==> src/rtl/hog_svm_acc_pkg.sv <==
// Shared HOG constants: default widths/sizes of the feature pipeline and
// the weight-ROM address width, plus the per-term tag carried down the MAC pipe.
package hog_svm_acc_pkg;

    localparam int unsigned HOG_FEA_W       = 12;
    localparam int unsigned HOG_W_W         = 16;
    localparam int unsigned HOG_FEA_PER_BLK = 36;
    localparam int unsigned HOG_BLK_PER_WIN = 105;
    localparam int unsigned HOG_ACC_W       = 40;
    localparam int unsigned HOG_WADDR_W     = 12;

    // Window position of a term: first term loads bias, last term publishes the score.
    typedef struct packed {
        logic first;
        logic last;
    } term_tag_t;

endpackage

==> src/rtl/hog_svm_acc_mac_stage.sv <==
// Registered signed multiply of an unsigned feature by a signed weight,
// with the term's valid and window tag carried alongside.
module mac_stage
    import hog_svm_acc_pkg::*;
#(
    parameter int unsigned FEA_W = HOG_FEA_W,
    parameter int unsigned W_W   = HOG_W_W
) (
    input  logic                           clk,
    input  logic                           rst,
    input  logic                           kill,
    input  logic                           in_valid,
    input  term_tag_t                      in_tag,
    input  logic [FEA_W-1:0]               fea,
    input  logic signed [W_W-1:0]          w_data,
    output logic                           out_valid,
    output term_tag_t                      out_tag,
    output logic signed [FEA_W+W_W-1:0]    prod
);

    localparam int unsigned P_W = FEA_W + W_W;

    logic signed [P_W-1:0] fea_ext;
    logic signed [P_W-1:0] w_ext;
    logic signed [P_W-1:0] prod_d, prod_q;
    logic                  valid_d, valid_q;
    term_tag_t             tag_d, tag_q;

    // Feature is zero-extended, weight sign-extended; the product always fits P_W bits.
    always_comb begin
        fea_ext = {{W_W{1'b0}}, fea};
        w_ext   = {{FEA_W{w_data[W_W-1]}}, w_data};
        prod_d  = fea_ext * w_ext;
        valid_d = in_valid && !kill;
        tag_d   = in_tag;
    end

    always_ff @(posedge clk) begin
        if (!rst) begin
            valid_q <= 1'b0;
        end else begin
            valid_q <= valid_d;
        end
    end

    // Data path left without reset so it maps cleanly onto a DSP output register.
    always_ff @(posedge clk) begin
        prod_q <= prod_d;
        tag_q  <= tag_d;
    end

    assign out_valid = valid_q;
    assign out_tag   = tag_q;
    assign prod      = prod_q;

endmodule

==> src/rtl/hog_svm_acc.sv <==
// Linear-SVM scorer for one HOG detection window: streams features, fetches
// the matching weight from an external ROM, and accumulates bias + sum(f*w).
module hog_svm_acc
    import hog_svm_acc_pkg::*;
#(
    parameter int unsigned FEA_W       = HOG_FEA_W,
    parameter int unsigned W_W         = HOG_W_W,
    parameter int unsigned FEA_PER_BLK = HOG_FEA_PER_BLK,
    parameter int unsigned BLK_PER_WIN = HOG_BLK_PER_WIN,
    parameter int unsigned ACC_W       = HOG_ACC_W
) (
    input  logic                          clk,
    input  logic                          rst,
    input  logic                          clear,
    input  logic [FEA_W-1:0]              fea,
    input  logic                          i_valid,
    input  logic signed [ACC_W-1:0]       bias,
    output logic [HOG_WADDR_W-1:0]        w_addr,
    input  logic signed [W_W-1:0]         w_data,
    output logic signed [ACC_W-1:0]       score,
    output logic                          detect,
    output logic                          o_valid
);

    localparam int unsigned P_W  = FEA_W + W_W;
    localparam int unsigned FI_W = (FEA_PER_BLK > 1) ? $clog2(FEA_PER_BLK) : 1;
    localparam int unsigned BI_W = (BLK_PER_WIN > 1) ? $clog2(BLK_PER_WIN) : 1;

    logic [FI_W-1:0]         fea_idx_q, fea_idx_d;
    logic [BI_W-1:0]         blk_idx_q, blk_idx_d;
    logic [FEA_W-1:0]        fea_s1_q, fea_s1_d;
    logic                    v1_q, v1_d;
    term_tag_t               tag1_q, tag1_d;
    logic signed [ACC_W-1:0] acc_q, acc_d;
    logic signed [ACC_W-1:0] score_q, score_d;
    logic                    detect_q, detect_d;
    logic                    o_valid_q, o_valid_d;

    logic                    accept;
    logic                    last_fea;
    logic                    last_blk;
    logic                    v2;
    term_tag_t               tag2;
    logic signed [P_W-1:0]   prod;
    logic signed [ACC_W-1:0] prod_ext;

    // Flat window index counters and S1 capture of the feature.
    always_comb begin
        accept   = i_valid && !clear;
        last_fea = (fea_idx_q == FI_W'(FEA_PER_BLK - 1));
        last_blk = (blk_idx_q == BI_W'(BLK_PER_WIN - 1));

        fea_idx_d    = fea_idx_q;
        blk_idx_d    = blk_idx_q;
        fea_s1_d     = fea_s1_q;
        v1_d         = accept;
        tag1_d.first = (fea_idx_q == '0) && (blk_idx_q == '0);
        tag1_d.last  = last_fea && last_blk;

        if (clear) begin
            fea_idx_d = '0;
            blk_idx_d = '0;
        end else if (accept) begin
            fea_s1_d = fea;
            if (last_fea) begin
                fea_idx_d = '0;
                blk_idx_d = last_blk ? '0 : blk_idx_q + BI_W'(1);
            end else begin
                fea_idx_d = fea_idx_q + FI_W'(1);
            end
        end

        w_addr = HOG_WADDR_W'(blk_idx_q) * HOG_WADDR_W'(FEA_PER_BLK) + HOG_WADDR_W'(fea_idx_q);
    end

    mac_stage #(
        .FEA_W (FEA_W),
        .W_W   (W_W)
    ) u_mac (
        .clk       (clk),
        .rst       (rst),
        .kill      (clear),
        .in_valid  (v1_q),
        .in_tag    (tag1_q),
        .fea       (fea_s1_q),
        .w_data    (w_data),
        .out_valid (v2),
        .out_tag   (tag2),
        .prod      (prod)
    );

    // S3: accumulate; the last term publishes in the same edge, so a following
    // window's first term can reload the accumulator without touching score.
    always_comb begin
        prod_ext  = {{(ACC_W - P_W){prod[P_W-1]}}, prod};
        acc_d     = acc_q;
        score_d   = score_q;
        detect_d  = detect_q;
        o_valid_d = 1'b0;

        if (v2 && !clear) begin
            acc_d = tag2.first ? (bias + prod_ext) : (acc_q + prod_ext);
            if (tag2.last) begin
                score_d   = acc_d;
                detect_d  = !acc_d[ACC_W-1] && (acc_d != '0);
                o_valid_d = 1'b1;
            end
        end
    end

    always_ff @(posedge clk) begin
        if (!rst) begin
            fea_idx_q <= '0;
            blk_idx_q <= '0;
            fea_s1_q  <= '0;
            v1_q      <= 1'b0;
            tag1_q    <= '0;
            acc_q     <= '0;
            score_q   <= '0;
            detect_q  <= 1'b0;
            o_valid_q <= 1'b0;
        end else begin
            fea_idx_q <= fea_idx_d;
            blk_idx_q <= blk_idx_d;
            fea_s1_q  <= fea_s1_d;
            v1_q      <= v1_d;
            tag1_q    <= tag1_d;
            acc_q     <= acc_d;
            score_q   <= score_d;
            detect_q  <= detect_d;
            o_valid_q <= o_valid_d;
        end
    end

    assign score   = score_q;
    assign detect  = detect_q;
    assign o_valid = o_valid_q;

endmodule
==> config.mk <==
export PLATFORM = ihp-sg13g2
export DESIGN_NAME = hog_svm_acc
export DESIGN_NICKNAME = d
export VERILOG_FILES = /design/src/rtl/hog_svm_acc_pkg.sv /design/src/rtl/hog_svm_acc_mac_stage.sv /design/src/rtl/hog_svm_acc.sv
export SDC_FILE = /design/constraint.sdc
export NUM_CORES = 1
export LEC_CHECK = 0
export ABC_AREA = 1
export BUFFER_PORTS_ARGS = -buffer_cell sg13g2_buf_1
export CORE_MARGIN = 24
export CORE_UTILIZATION = 25
export CTS_CLUSTER_DIAMETER = 80
export DETAILED_ROUTE_END_ITERATION = 7
export GPL_ROUTABILITY_DRIVEN = 1
export MAX_ROUTING_LAYER = Metal4
export SYNTH_ARGS = -nofsm -noshare
export SYNTH_HDL_FRONTEND = slang
export SYNTH_SLANG_ARGS = --single-unit
==> constraint.sdc <==
create_clock -name clk -period 4.5 [get_ports clk]
set_input_delay 0 -clock clk [delete_from_list [all_inputs] [get_ports clk]]
set_output_delay 0 -clock clk [all_outputs]
set_load 0.02 [all_outputs]
==> metrics.md, run 1 <==
| Metric | Value |
|---|---|
| Gr usage total | `0.0698` |
| Sw frac | `0.300` |
| Resize count post-CTS | `0` |
| Via count | `between 10,000 and 15,000` |
| Crit Path Class | `flip-flop to flip-flop` |
| Status | `finished with violations` |
| Setup TNS | `0 ps` |
| Pwr per Cell Area | `approximately 190 mW/mm^2` |
| DR pass1 iterations | `4` |
| Reg2Reg Depth | `37` |
| Total power | `roughly 0.0062 W` |
| Clock group share of total power | `0.349` |
| Dpl cell area | `around 0.030 mm^2` |
| Worst-path clk slew | `~20 ps` |
| Io pins | `126` |
| Max cap viols | `0` |
| Worst vdd ir | `about 0.0053 V` |
| Hold WC Path Type | `input pin to flip-flop` |
| Width of the die | `around 400 um` |
| Final nets | `~2,800` |
| Flop pwr share | `0.310` |
| Post-DRT Antenna Nets | `0` |
| CP max stage delay | `between 200 and 250 ps` |
| Synth cell types | `38` |
| Flops & latches, synth | `roughly 140` |
| Fin. Hold Viols | `0` |
| Seq/Total Area, Yosys | `0.238` |
| Port-buffer cells | `around 130` |
| Worst Hold Depth | `3` |
| Largest net degree at the start of global routing | `17` |
| Ys flop type | `dfrbpq_1` |
| RePlAce Congestion | `between 0.6 and 0.7` |
| Crit path max-delay cell type | `dfrbpq_1` |
| Max Transition Viols Final | `0` |
| Most common cell after layout, fill and taps aside | `nand2_1` |
| Drt drc | `0` |
| Main combinational cell family by area after synthesis | `simple AND/OR/NAND/NOR gates` |
| Max Clk Rate | `approximately 290 MHz` |
| HPWL Detailed | `around 49,000 um` |
| Layout cell share with drive strength beyond 1 | `0.0591` |
| Worst path bufs/invs | `1` |
| Minimum clock period | `3500 ps` |
| Clock Skew | `~29 ps` |
| Unrepaired setup endpoints after global routing | `no` |
| Synthesized instance count | `approximately 2,400` |
| Core ar. | `between 0.1 and 0.15 mm^2` |
| H-tree depth | `5` |
| Failing checks | `fanout limit` |
| Fin crit share | `0.778` |
| Die area | `between 0.15 and 0.2 mm^2` |
| Area fraction in compound gates after synthesis | `0.144` |
| Post-Syn Area | `0.0290 mm^2` |
| Congestion Overflow GR | `0` |
| Antenna violations before repair | `0` |
| Root Driver | `buf_16` |
| Leading cell types in the layout, fill and taps excluded | `417 x nand2_1, 254 x inv_1, 224 x xnor2_1` |
| Critical path launch point type | `flip-flop` |
| Critical Path Most Common Cell | `nand2_1` |
| Synth Area per Inst | `12.0 um^2` |
| Comb pwr share | `0.341` |
| WL final | `around 58,000 um` |
| Cell area after layout | `between 0.03 and 0.04 mm^2` |
| Routed len/inst | `roughly 21 um` |
| Setup violators final | `0` |
| Delay-heaviest family, CP | `simple AND/OR/NAND/NOR gates` |
| Crit end category | `flip-flop` |
| Switch Pwr | `about 0.0019 W` |
| Critical-path maximum fanout | `8` |
| CTS sink cnt | `~140` |
| Synth warn | `1` |
| Die height | `389 um` |
| Critical Path RT | `roughly 4700 ps` |
| CTS max path bufs | `3` |
| Slew HR | `0.855` |
| Area Growth Syn to Fin | `12.5%` |
| Via density | `roughly 5.4` |
| CTS tree | `done` |
| Xor/xnor cell area share of the yosys netlist | `0.205` |
| Worst hold slack | `about 110 ps` |
| Diode count | `0` |
| Number of buffers created by CTS | `49` |
| Leak pwr | `around 5200 nW` |
| Vias in the first global route | `roughly 15,000` |
| Clock Latency Late Sink | `~320 ps` |
| # Taps | `0` |
| Crit path arrival time | `3680 ps` |
| Levels on crit path | `37` |
| Rows | `89` |
| Post-synthesis mux area share | `0.0231` |
| Simple-gate share of the synthesized area | `0.289` |
| Initial Util | `0.253` |
| Global-route wire length before repair | `between 90,000 and 100,000 um` |
| Cell Int Power | `0.00434 W` |
| Fin util | `0.285` |
| Max-fanout violation count | `1` |
| DRT iter0 DRCs | `640` |
| Worst-Margin Slew | `364 ps` |
cell families (layout without fill, tap and decap cells):
group                     count (synthesis)  after routing
DFF                                     141            141
AOI/OAI and AO/OA                       433            433
buffers and inverters                   376            549
xor gates and xnor gates                410            410
muxes                                    37             37
and+or+nand+nor                        1013           1013
other                                     1            141
tightest hold or removal path, stage by stage:
cell	delay (ps)
buf_1	160
nand2_1	110
xor2_1	90
registers in the layout (all words and copies together), names as in the netlist:
signal,cells
u_mac.prod,28
u_mac.out_valid,1
score,40
u_mac.out_tag,2
acc_q,40
detect,1
tag1_q,2
fea_s1_q,12
fea_idx_q,6
o_valid,1
v1_q,1
blk_idx_q,7
per-layer routing:
metal	track usage	share of wire	wire (um)
Metal2	0.115	0.50	29200
Metal3	0.0894	0.48	28000
Metal4	0.000531	0.016	949
Metal5	-	0	0
timing repair:
item	CTS	global route
setup buffers	0	0
endpoints found under the hold margin	18	7
hold buffers	16	1
power groups by stage:
stage	Sequential (W)	Combinational (W)	Clock (W)
after global routing	0.00194	0.00238	0.00227
after global placement	0.00194	0.00208	0
after detailed placement	0.00194	0.00210	0
final	0.00193	0.00212	0.00217
after floorplan	0.00192	0.00181	0
after CTS	0.00193	0.00212	0.00219
cell type report:
cell class / count / area [um^2]
Timing Repair Buffer: 236 / 1870
Inverter: 251 / 1390
Multi-Input combinational cell: 1893 / 19200
Clock inverter: 13 / 70.8
Tie cell: 141 / 1020
Fill cell: 7945 / 81800
Clock buffer: 49 / 2220
Sequential cell: 141 / 6910
stage by stage:
stage	worst slack, ps	cells
global route	598	2724
global placement	994	2645
detailed placement	967	2645
finish	999	2724
CTS	942	2723
floorplan	1560	2551
synthesized netlist by cell type (11+ instances only):
cell / instances / area share
a21o_1: 43 / 0.019
a21oi_1: 193 / 0.060
a22oi_1: 14 / 0.0052
and2_1: 62 / 0.019
buf_1: 82 / 0.021
buf_2: 11 / 0.0034
buf_4: 11 / 0.0055
buf_8: 12 / 0.0098
dfrbpq_1: 141 / 0.24
inv_1: 241 / 0.045
mux2_1: 37 / 0.023
nand2_1: 417 / 0.10
nand2_2: 82 / 0.031
nand2b_1: 71 / 0.022
nand3_1: 98 / 0.031
nor2_1: 171 / 0.043
nor2b_1: 33 / 0.010
nor3_1: 20 / 0.0063
o21ai_1: 173 / 0.054
or2_1: 26 / 0.0081
xnor2_1: 224 / 0.11
xor2_1: 186 / 0.093
path summary, 6_finish.rpt:
check | from | endpoint | slack (ps)
worst max-delay path | u_mac.out_tag[1] | detect | 1000
worst min-delay path | w_data[1] | u_mac.prod[1] | 110
worst max register to register | u_mac.out_tag[1] | detect | 1000
worst min register to register | tag1_q[1] | u_mac.out_tag[1] | 190
No activity file was read; power rests on OpenSTA's default activity.
==> run 2, diff against run 1 <==
--- a/config.mk
+++ b/config.mk
@@ -5,7 +5,7 @@
 export SDC_FILE = /design/constraint.sdc
 export NUM_CORES = 1
 export LEC_CHECK = 0
-export ABC_AREA = 1
+export ABC_AREA = 0
 export BUFFER_PORTS_ARGS = -buffer_cell sg13g2_buf_1
 export CORE_MARGIN = 24
 export CORE_UTILIZATION = 25
==> constraint.sdc (replaced) <==
create_clock -name clk -period 2.94 [get_ports clk]
set_input_delay 0 -clock clk [delete_from_list [all_inputs] [get_ports clk]]
set_output_delay 0 -clock clk [all_outputs]
set_load 0.02 [all_outputs]
==> run 2 against run 1 <==
  * The flow finishes with violations (fanout limit, setup timing)
  * Sequential power up 50%
  * Count of clock-buffer cells in the layout did not move
  * First-iteration DRC count up 48%
  * Critical path depth shrank 6
  * Clock skew down 9.6 ps
  * Core utilization increased by 4.9 points
  * Maximum frequency shrank 15%
  * Worst hold slack worse by 51 ps
  * Combinational power rose by 38%
  * Largest power group unchanged
  * Critical endpoint is now u_mac.prod[26]
  * Register-to-register slack got worse by 2200 ps
  * Die area up 11%
==> metrics.md, run 2 <==
| Metric | Value |
|---|---|
| Worst path bufs/invs | `6 (was 1)` |
| Status | `finished with violations (unchanged)` |
| Largest net degree at the start of global routing | `17 (unchanged)` |
| Congestion Overflow GR | `0 (unchanged)` |
| Max cap viols | `0 (unchanged)` |
| Diode count | `0 (unchanged)` |
| Failing checks | `fanout limit, setup timing (was fanout limit)` |
| Unrepaired setup endpoints after global routing | `yes (was no)` |
| Post-synth top area share | `0.212 (was 0.238)` |
| Rows | `94 (was 89)` |
| CTS tree | `done (unchanged)` |
| Hold WC Path Type | `input pin to flip-flop (unchanged)` |
| Post-Syn Area | `0.0326 mm^2 (was 0.0290 mm^2)` |
| Antenna violations before repair | `0 (unchanged)` |
| Most frequent cell after synthesis | `nand2_1 (unchanged)` |
| Clock Skew | `19.0 ps (was 28.6 ps)` |
| Synth Area per Inst | `12.0 um^2 (about the same)` |
| Number of buffers created by CTS | `49 (unchanged)` |
| Worst-Margin Slew | `392 ps (was 364 ps)` |
| Crit Path Class | `flip-flop to flip-flop (unchanged)` |
| Slew HR | `0.844 (was 0.855)` |
| Root Driver | `buf_16 (unchanged)` |
| Critical path launch point type | `flip-flop (unchanged)` |
| H-tree depth | `5 (unchanged)` |
| Switch Pwr | `0.00255 W (was 0.00186 W)` |
| Worst vdd ir | `0.0112 V (was 0.00530 V)` |
| WL final | `79,000 um (was 58,200 um)` |
| Most common cell after layout, fill and taps aside | `buf_1 (was nand2_1)` |
| CTS max path bufs | `3 (unchanged)` |
| Clock Latency Late Sink | `310 ps (was 320 ps)` |
| Delay-heaviest family, CP | `compound AO/OA/AOI/OAI gates (was simple AND/OR/NAND/NOR gates)` |
| Comb pwr share | `0.320 (was 0.341)` |
| Most common library cells after synthesis | `364 x nand2_1, 363 x nor2_1, 331 x xnor2_1, 234 x o21ai_1, 225 x a21oi_1 (was 417 x nand2_1, 241 x inv_1, 224 x xnor2_1, 193 x a21oi_1, 186 x xor2_1)` |
| DRT iter0 DRCs | `948 (was 640)` |
| Via density | `5.38 (was 5.42)` |
| Critical Path RT | `3120 ps (was 4680 ps)` |
| Flops & latches, synth | `141 (unchanged)` |
| RePlAce Congestion | `0.599 (was 0.626)` |
| Initial Util | `0.254 (was 0.253)` |
| Post-synth top area cell | `dfrbpq_1 (unchanged)` |
| Gr usage total | `0.0846 (was 0.0698)` |
| CTS sink cnt | `141 (unchanged)` |
| Core ar. | `0.128 mm^2 (was 0.114 mm^2)` |
| Critical Path Most Common Cell | `o21ai_1 (was nand2_1)` |
| Worst-path clk slew | `20 ps (about the same)` |
| Seq/Total Area, Yosys | `0.212 (was 0.238)` |
| Total power | `0.00916 W (was 0.00621 W)` |
| Global-route wire length before repair | `125,000 um (was 91,600 um)` |
| DR pass1 iterations | `5 (was 4)` |
| Synth warn | `1 (unchanged)` |
| HPWL Detailed | `64,800 um (was 49,000 um)` |
| Die height | `409 um (was 389 um)` |
| Synth cell types | `35 (was 38)` |
| Leading cell types in the layout, fill and taps excluded | `973 x buf_1, 356 x nand2_1, 331 x xnor2_1 (was 417 x nand2_1, 254 x inv_1, 224 x xnor2_1)` |
| Post-DRT Antenna Nets | `0 (unchanged)` |
| Final nets | `3,835 (was 2,785)` |
| Area Growth Syn to Fin | `31.4% (was 12.5%)` |
| Ys flop type | `dfrbpq_1 (unchanged)` |
| Port-buffer cells | `125 (unchanged)` |
| Sw frac | `0.279 (was 0.300)` |
| Flop pwr share | `0.316 (was 0.310)` |
| Fillcell total | `8,731 (was 7,945)` |
| Final setup margin | `-1200 ps (was 999 ps)` |
| Minimum clock period | `4140 ps (was 3500 ps)` |
| Die area | `0.167 mm^2 (was 0.151 mm^2)` |
| Clock group share of total power | `0.364 (was 0.349)` |
| Crit path arrival time | `4320 ps (was 3680 ps)` |
| Routed len/inst | `20.9 um (was 21.4 um)` |
| Fin util | `0.334 (was 0.285)` |
| Setup violators final | `64 (was 0)` |
| Critical-path maximum fanout | `4 (was 8)` |
| Synthesized instance count | `2,710 (was 2,411)` |
| Cell Int Power | `0.00660 W (was 0.00434 W)` |
| Max-fanout violation count | `1 (unchanged)` |
| Pwr per Cell Area | `214 mW/mm^2 (was 190 mW/mm^2)` |
| Width of the die | `409 um (was 389 um)` |
| Crit path max-delay cell type | `a221oi_1 (was dfrbpq_1)` |
| # Taps | `0 (unchanged)` |
| Max Transition Viols Final | `0 (unchanged)` |
| Max Clk Rate | `242 MHz (was 286 MHz)` |
| Io pins | `126 (unchanged)` |
| Vias in the first global route | `20,200 (was 15,100)` |
| Drt drc | `0 (unchanged)` |
| Leak pwr | `5520 nW (was 5240 nW)` |
| Layout cell share with drive strength beyond 1 | `0.0811 (was 0.0591)` |
| Fin. Hold Viols | `0 (unchanged)` |
| Via count | `20,300 (was 14,800)` |
| Worst hold slack | `61.1 ps (was 112 ps)` |
| CP max stage delay | `240 ps (was 230 ps)` |
| Crit end category | `flip-flop (unchanged)` |
| Synth area leaders | `dfrbpq_1 21%, xnor2_1 15%, nand2_1 8.1% (was dfrbpq_1 24%, xnor2_1 11%, nand2_1 10%)` |
| Fin crit share | `1.41 (was 0.778)` |
| Setup TNS | `-35,230 ps (was 0 ps)` |
run 2: cell types whose count changed after synthesis, moves of 22 or more:
cell | before | now
nor2_1 | 171 | 363
a21oi_1 | 193 | 225
o21ai_1 | 173 | 234
nand2_2 | 82 | 7
nand3_1 | 98 | 44
xnor2_1 | 224 | 331
a221oi_1 | 4 | 26
nand2_1 | 417 | 364
a22oi_1 | 14 | 73
nand4_1 | 8 | 47
or2_1 | 26 | 55
inv_1 | 241 | 65
buf_1 | 82 | 193
xor2_1 | 186 | 118
run 2: final timing paths:
check	from	to	slack, ps	depth (start not counted)
setup / recovery	fea_s1_q[8]	u_mac.prod[26]	-1200	31
hold / removal	clear	v1_q	60	4
setup reg to reg	fea_s1_q[8]	u_mac.prod[26]	-1200	31
hold reg to reg	tag1_q[1]	u_mac.out_tag[1]	190	0
run 2: power groups by stage:
| stage | Sequential (W) | Clock [W] | Combinational [W] |
|---|---|---|---|
| 2_1_floorplan | 0.00286 | 0 | 0.00179 |
| 3_3_place_gp | 0.00291 | 0 | 0.00254 |
| 3_5_place_dp | 0.00291 | 0 | 0.00258 |
| 4_1_cts | 0.00290 | 0.00337 | 0.00282 |
| 5_1_grt | 0.00291 | 0.00349 | 0.00324 |
| 6_report | 0.00290 | 0.00333 | 0.00293 |
run 2: routing by layer:
metal	up-vias	part of all wire	track usage	wire (um)
Metal1	11000	-	-	-
Metal5	-	0	-	0
Metal3	401	0.44	0.101	35000
Metal4	0	0.027	0.000678	2140
Metal2	8862	0.53	0.148	41800
run 2: final cells by class:
type / instances / area [um^2] / area share
multi-input combinational: 2238 / 23200 / 0.542
timing repair buffer: 1127 / 9010 / 0.210
sequential: 141 / 6910 / 0.161
clock buffer: 49 / 2220 / 0.0519
tie: 141 / 1020 / 0.0239
inverter: 65 / 354 / 0.00826
clock inverter: 13 / 70.8 / 0.00165
run 2: repair_timing:
| item | 4_1_cts | 5_1_grt |
|---|---|---|
| hold endpoints to repair | 16 | 0 |
| pin swaps | 98 | 81 |
| endpoints found under the setup margin | 62 | 76 |
| hold buffers | 14 | 0 |
| setup buffers | 122 | 69 |
| resized for setup | 77 | 98 |
run 2: metrics by stage:
step / setup slack (ps) / cell area (um^2) / std cells
2_1_floorplan: -854 / 33700 / 2850
5_1_grt: -1570 / 42800 / 3774
3_5_place_dp: -1170 / 38800 / 3581
6_report: -1200 / 42800 / 3774
4_1_cts: -1070 / 42400 / 3762
3_3_place_gp: -1100 / 38800 / 3581
run 2: cell families (layout without fill, tap and decap cells):
kind of cell,after synthesis,count (layout),share of synthesized area
xor+xnor,449,449,0.200
buf+inv,330,1254,0.0897
simple gates,1130,1130,0.283
other cells,1,141,0.000223
mux,55,55,0.0337
flops,141,141,0.212
compound gates,604,604,0.182
run 2: worst reg2reg max path, delay by kind of cell (launching register included):
kind | cells | stage delay [ps]
flip-flops | 1 | 200
XOR/XNOR | 6 | 780
AND/OR/NAND/NOR | 2 | 140
buffers and inverters | 6 | 620
AO/OA/AOI/OAI | 17 | 2240
==> run 3, diff against run 2 <==
==> constraint.sdc (replaced) <==
create_clock -name clk -period 4.1 [get_ports clk]
set_input_delay 0 -clock clk [delete_from_list [all_inputs] [get_ports clk]]
set_output_delay 0 -clock clk [all_outputs]
set_load 0.02 [all_outputs]
==> run 3 against run 2 <==
  * The flow finishes with violations (hold timing, fanout limit)
  * Sequential cell count unchanged
  * Via count down 9.4%
  * Count of clock-buffer cells in the layout unchanged
  * First-iteration DRC count down 16%
  * Die area unchanged
  * Critical path depth unchanged
  * Combinational power down 41%
  * Total power down 33%
  * Clock power down 28%
  * Non-clock buffer count down 445
  * Global-route usage down 0.61 points
  * Final cell count down 12%
  * Largest cell class unchanged
==> metrics.md, run 3 (synthesized netlist as in run 2, its figures left out) <==
| Metric | Value |
|---|---|
| Io pins | `126 (unchanged)` |
| Post-Place Cells | `3,199 (was 3,581)` |
| Vias in the first global route | `18,300 (was 20,200)` |
| Post-DRT Antenna Nets | `0 (unchanged)` |
| Status | `finished with violations (unchanged)` |
| Rows | `94 (unchanged)` |
| Die height | `409 um (unchanged)` |
| Final nets | `3,390 (was 3,835)` |
| Max Clk Rate | `245 MHz (was 242 MHz)` |
| Critical-path maximum fanout | `8 (was 4)` |
| Minimum clock period | `4080 ps (was 4140 ps)` |
| Fin crit share | `0.996 (was 1.41)` |
| Crit path arrival time | `4270 ps (was 4320 ps)` |
| Worst-Margin Slew | `505 ps (was 392 ps)` |
| CP max stage delay | `250 ps (was 240 ps)` |
| Worst hold slack | `-9.94 ps (was 61.1 ps)` |
| Metal2 wire length | `38,700 um (was 41,800 um)` |
| Root Driver | `buf_16 (unchanged)` |
| RePlAce Congestion | `0.603 (was 0.599)` |
| HPWL Detailed | `61,500 um (was 64,800 um)` |
| Setup violators final | `0 (was 64)` |
| Initial Util | `0.254 (unchanged)` |
| Antenna violations before repair | `0 (unchanged)` |
| Width of the die | `409 um (unchanged)` |
| Clock Latency Late Sink | `310 ps (about the same)` |
| Port-buffer cells | `125 (unchanged)` |
| Drt drc | `0 (unchanged)` |
| Post-place setup slack | `-203 ps (was -1170 ps)` |
| Worst vdd ir | `0.00495 V (was 0.0112 V)` |
| Failing checks | `hold timing, fanout limit (was fanout limit, setup timing)` |
| Layout cell share with drive strength beyond 1 | `0.0490 (was 0.0811)` |
| Crit path max-delay cell type | `dfrbpq_2 (was a221oi_1)` |
| Core ar. | `0.128 mm^2 (unchanged)` |
| Worst-path clk slew | `30 ps (was 20 ps)` |
| Non-filler instance count after layout | `3,329 (was 3,774)` |
| Gr usage total | `0.0785 (was 0.0846)` |
| Metal4 Routed Length | `1470 um (was 2140 um)` |
| Largest net degree at the start of global routing | `17 (unchanged)` |
| Global-route wire length before repair | `116,000 um (was 125,000 um)` |
| CTS max path bufs | `3 (unchanged)` |
| Slew HR | `0.799 (was 0.844)` |
| Unrepaired setup endpoints after global routing | `yes (unchanged)` |
| Area Growth Syn to Fin | `19.6% (was 31.4%)` |
| CTS sink cnt | `141 (unchanged)` |
| Congestion Overflow GR | `0 (unchanged)` |
| Setup TNS | `0 ps (was -35,230 ps)` |
| WL final | `73,700 um (was 79,000 um)` |
| Routed len/inst | `22.1 um (was 20.9 um)` |
| Crit end category | `flip-flop (unchanged)` |
| Crit Path Class | `flip-flop to flip-flop (unchanged)` |
| Critical path launch point type | `flip-flop (unchanged)` |
| Via count | `18,400 (was 20,300)` |
| Fin. Hold Viols | `1 (was 0)` |
| Final setup margin | `16.7 ps (was -1200 ps)` |
| Via density | `5.52 (was 5.38)` |
| Critical Path RT | `4280 ps (was 3120 ps)` |
| Hold WC Path Type | `input pin to flip-flop (unchanged)` |
| Fillcell total | `8,857 (was 8,731)` |
| Critical Path Most Common Cell | `o21ai_1 (unchanged)` |
| Leak pwr | `5730 nW (was 5520 nW)` |
| Max cap viols | `0 (unchanged)` |
| DR pass1 iterations | `5 (unchanged)` |
| Most common cell after layout, fill and taps aside | `buf_1 (unchanged)` |
| H-tree depth | `5 (unchanged)` |
| Max-fanout violation count | `1 (unchanged)` |
| Metal3 Wirelength | `33,600 um (was 35,000 um)` |
| CTS tree | `done (unchanged)` |
| Leading cell types in the layout, fill and taps excluded | `589 x buf_1, 361 x nor2_1, 361 x nand2_1 (was 973 x buf_1, 356 x nand2_1, 331 x xnor2_1)` |
| DRT iter0 DRCs | `801 (was 948)` |
| Die area | `0.167 mm^2 (unchanged)` |
| Max Transition Viols Final | `0 (unchanged)` |
| Number of buffers created by CTS | `49 (unchanged)` |
| Pwr per Cell Area | `159 mW/mm^2 (was 214 mW/mm^2)` |
| # Taps | `0 (unchanged)` |
| Clock Skew | `29.9 ps (was 19.0 ps)` |
| Diode count | `0 (unchanged)` |
==> run 3: changes by cell type in the layout (fill, tap and decap cells not counted), moves of 3 or more <==
cell and delta:
buf_1 -384, buf_2 -52, buf_8 -7, a21oi_1 +38, nor2_2 -37, nand2_1 +5
dfrbpq_2 +3, dfrbpq_1 -3, nand2_2 -5, a21oi_2 -38, nor2_1 +37
==> run 3: path summary, 6_finish.rpt <==
kind | start | to | slack [ps] | cells after the start
worst max register to register | fea_s1_q[2] | u_mac.prod[26] | 20 | 31
worst min register to register | tag1_q[0] | u_mac.out_tag[0] | 190 | 0
worst min-delay path | fea[9] | fea_s1_q[9] | -10 | 3
worst max-delay path | fea_s1_q[2] | u_mac.prod[26] | 20 | 31
==> run 3: report_power, final <==
group          switching (W)  internal (W)
clock network       0.000643       0.00174
logic               0.000982      0.000734
registers          0.0000619       0.00201
==> run 3: per-stage QoR <==
stage	power, W	hold WS, ps	instance area (um^2)	utilization
2_1_floorplan	0.00333	86.5	33600	-
3_3_place_gp	0.00371	189	35800	0.279
3_5_place_dp	0.00373	191	35800	0.279
4_1_cts	0.00617	1.62	38600	0.301
5_1_grt	0.00650	19.7	39000	0.304
6_report	0.00618	-9.94	39000	0.304
==> run 3: routing by layer <==
metal	GRT usage	share of wire	vias up
Metal1	-	-	10100
Metal2	0.136	0.52	7985
Metal3	0.0955	0.46	268
Metal4	0.000301	0.020	0
Metal5	-	0	-
==> run 3: critical path, delay by kind of cell (launching register included) <==
kind | cells | cell delay, ps
AOI/OAI and AO/OA | 19 | 2380
buffers and inverters | 7 | 750
xor gates and xnor gates | 4 | 510
DFF | 1 | 250
and+or+nand+nor | 1 | 50
==> run 3: repair_timing <==
action / 4_1_cts / 5_1_grt
resized for setup: 12 / 39
pin swaps: 20 / 78
gates cloned: 0 / 0
hold endpoints to repair: 13 / 2
hold buffers: 12 / 1
setup endpoints to repair: 3 / 22
setup buffers: 27 / 37
==> run 3: cell type report <==
type                       instances  area [um^2]  area share
clock inverter                    13         70.8     0.00182
clock buffer                      49         2220      0.0570
multi-input combinational       2238        22800       0.586
timing repair buffer             682         5550       0.142
tie                              141         1020      0.0263
inverter                          65          354     0.00908
sequential                       141         6920       0.177
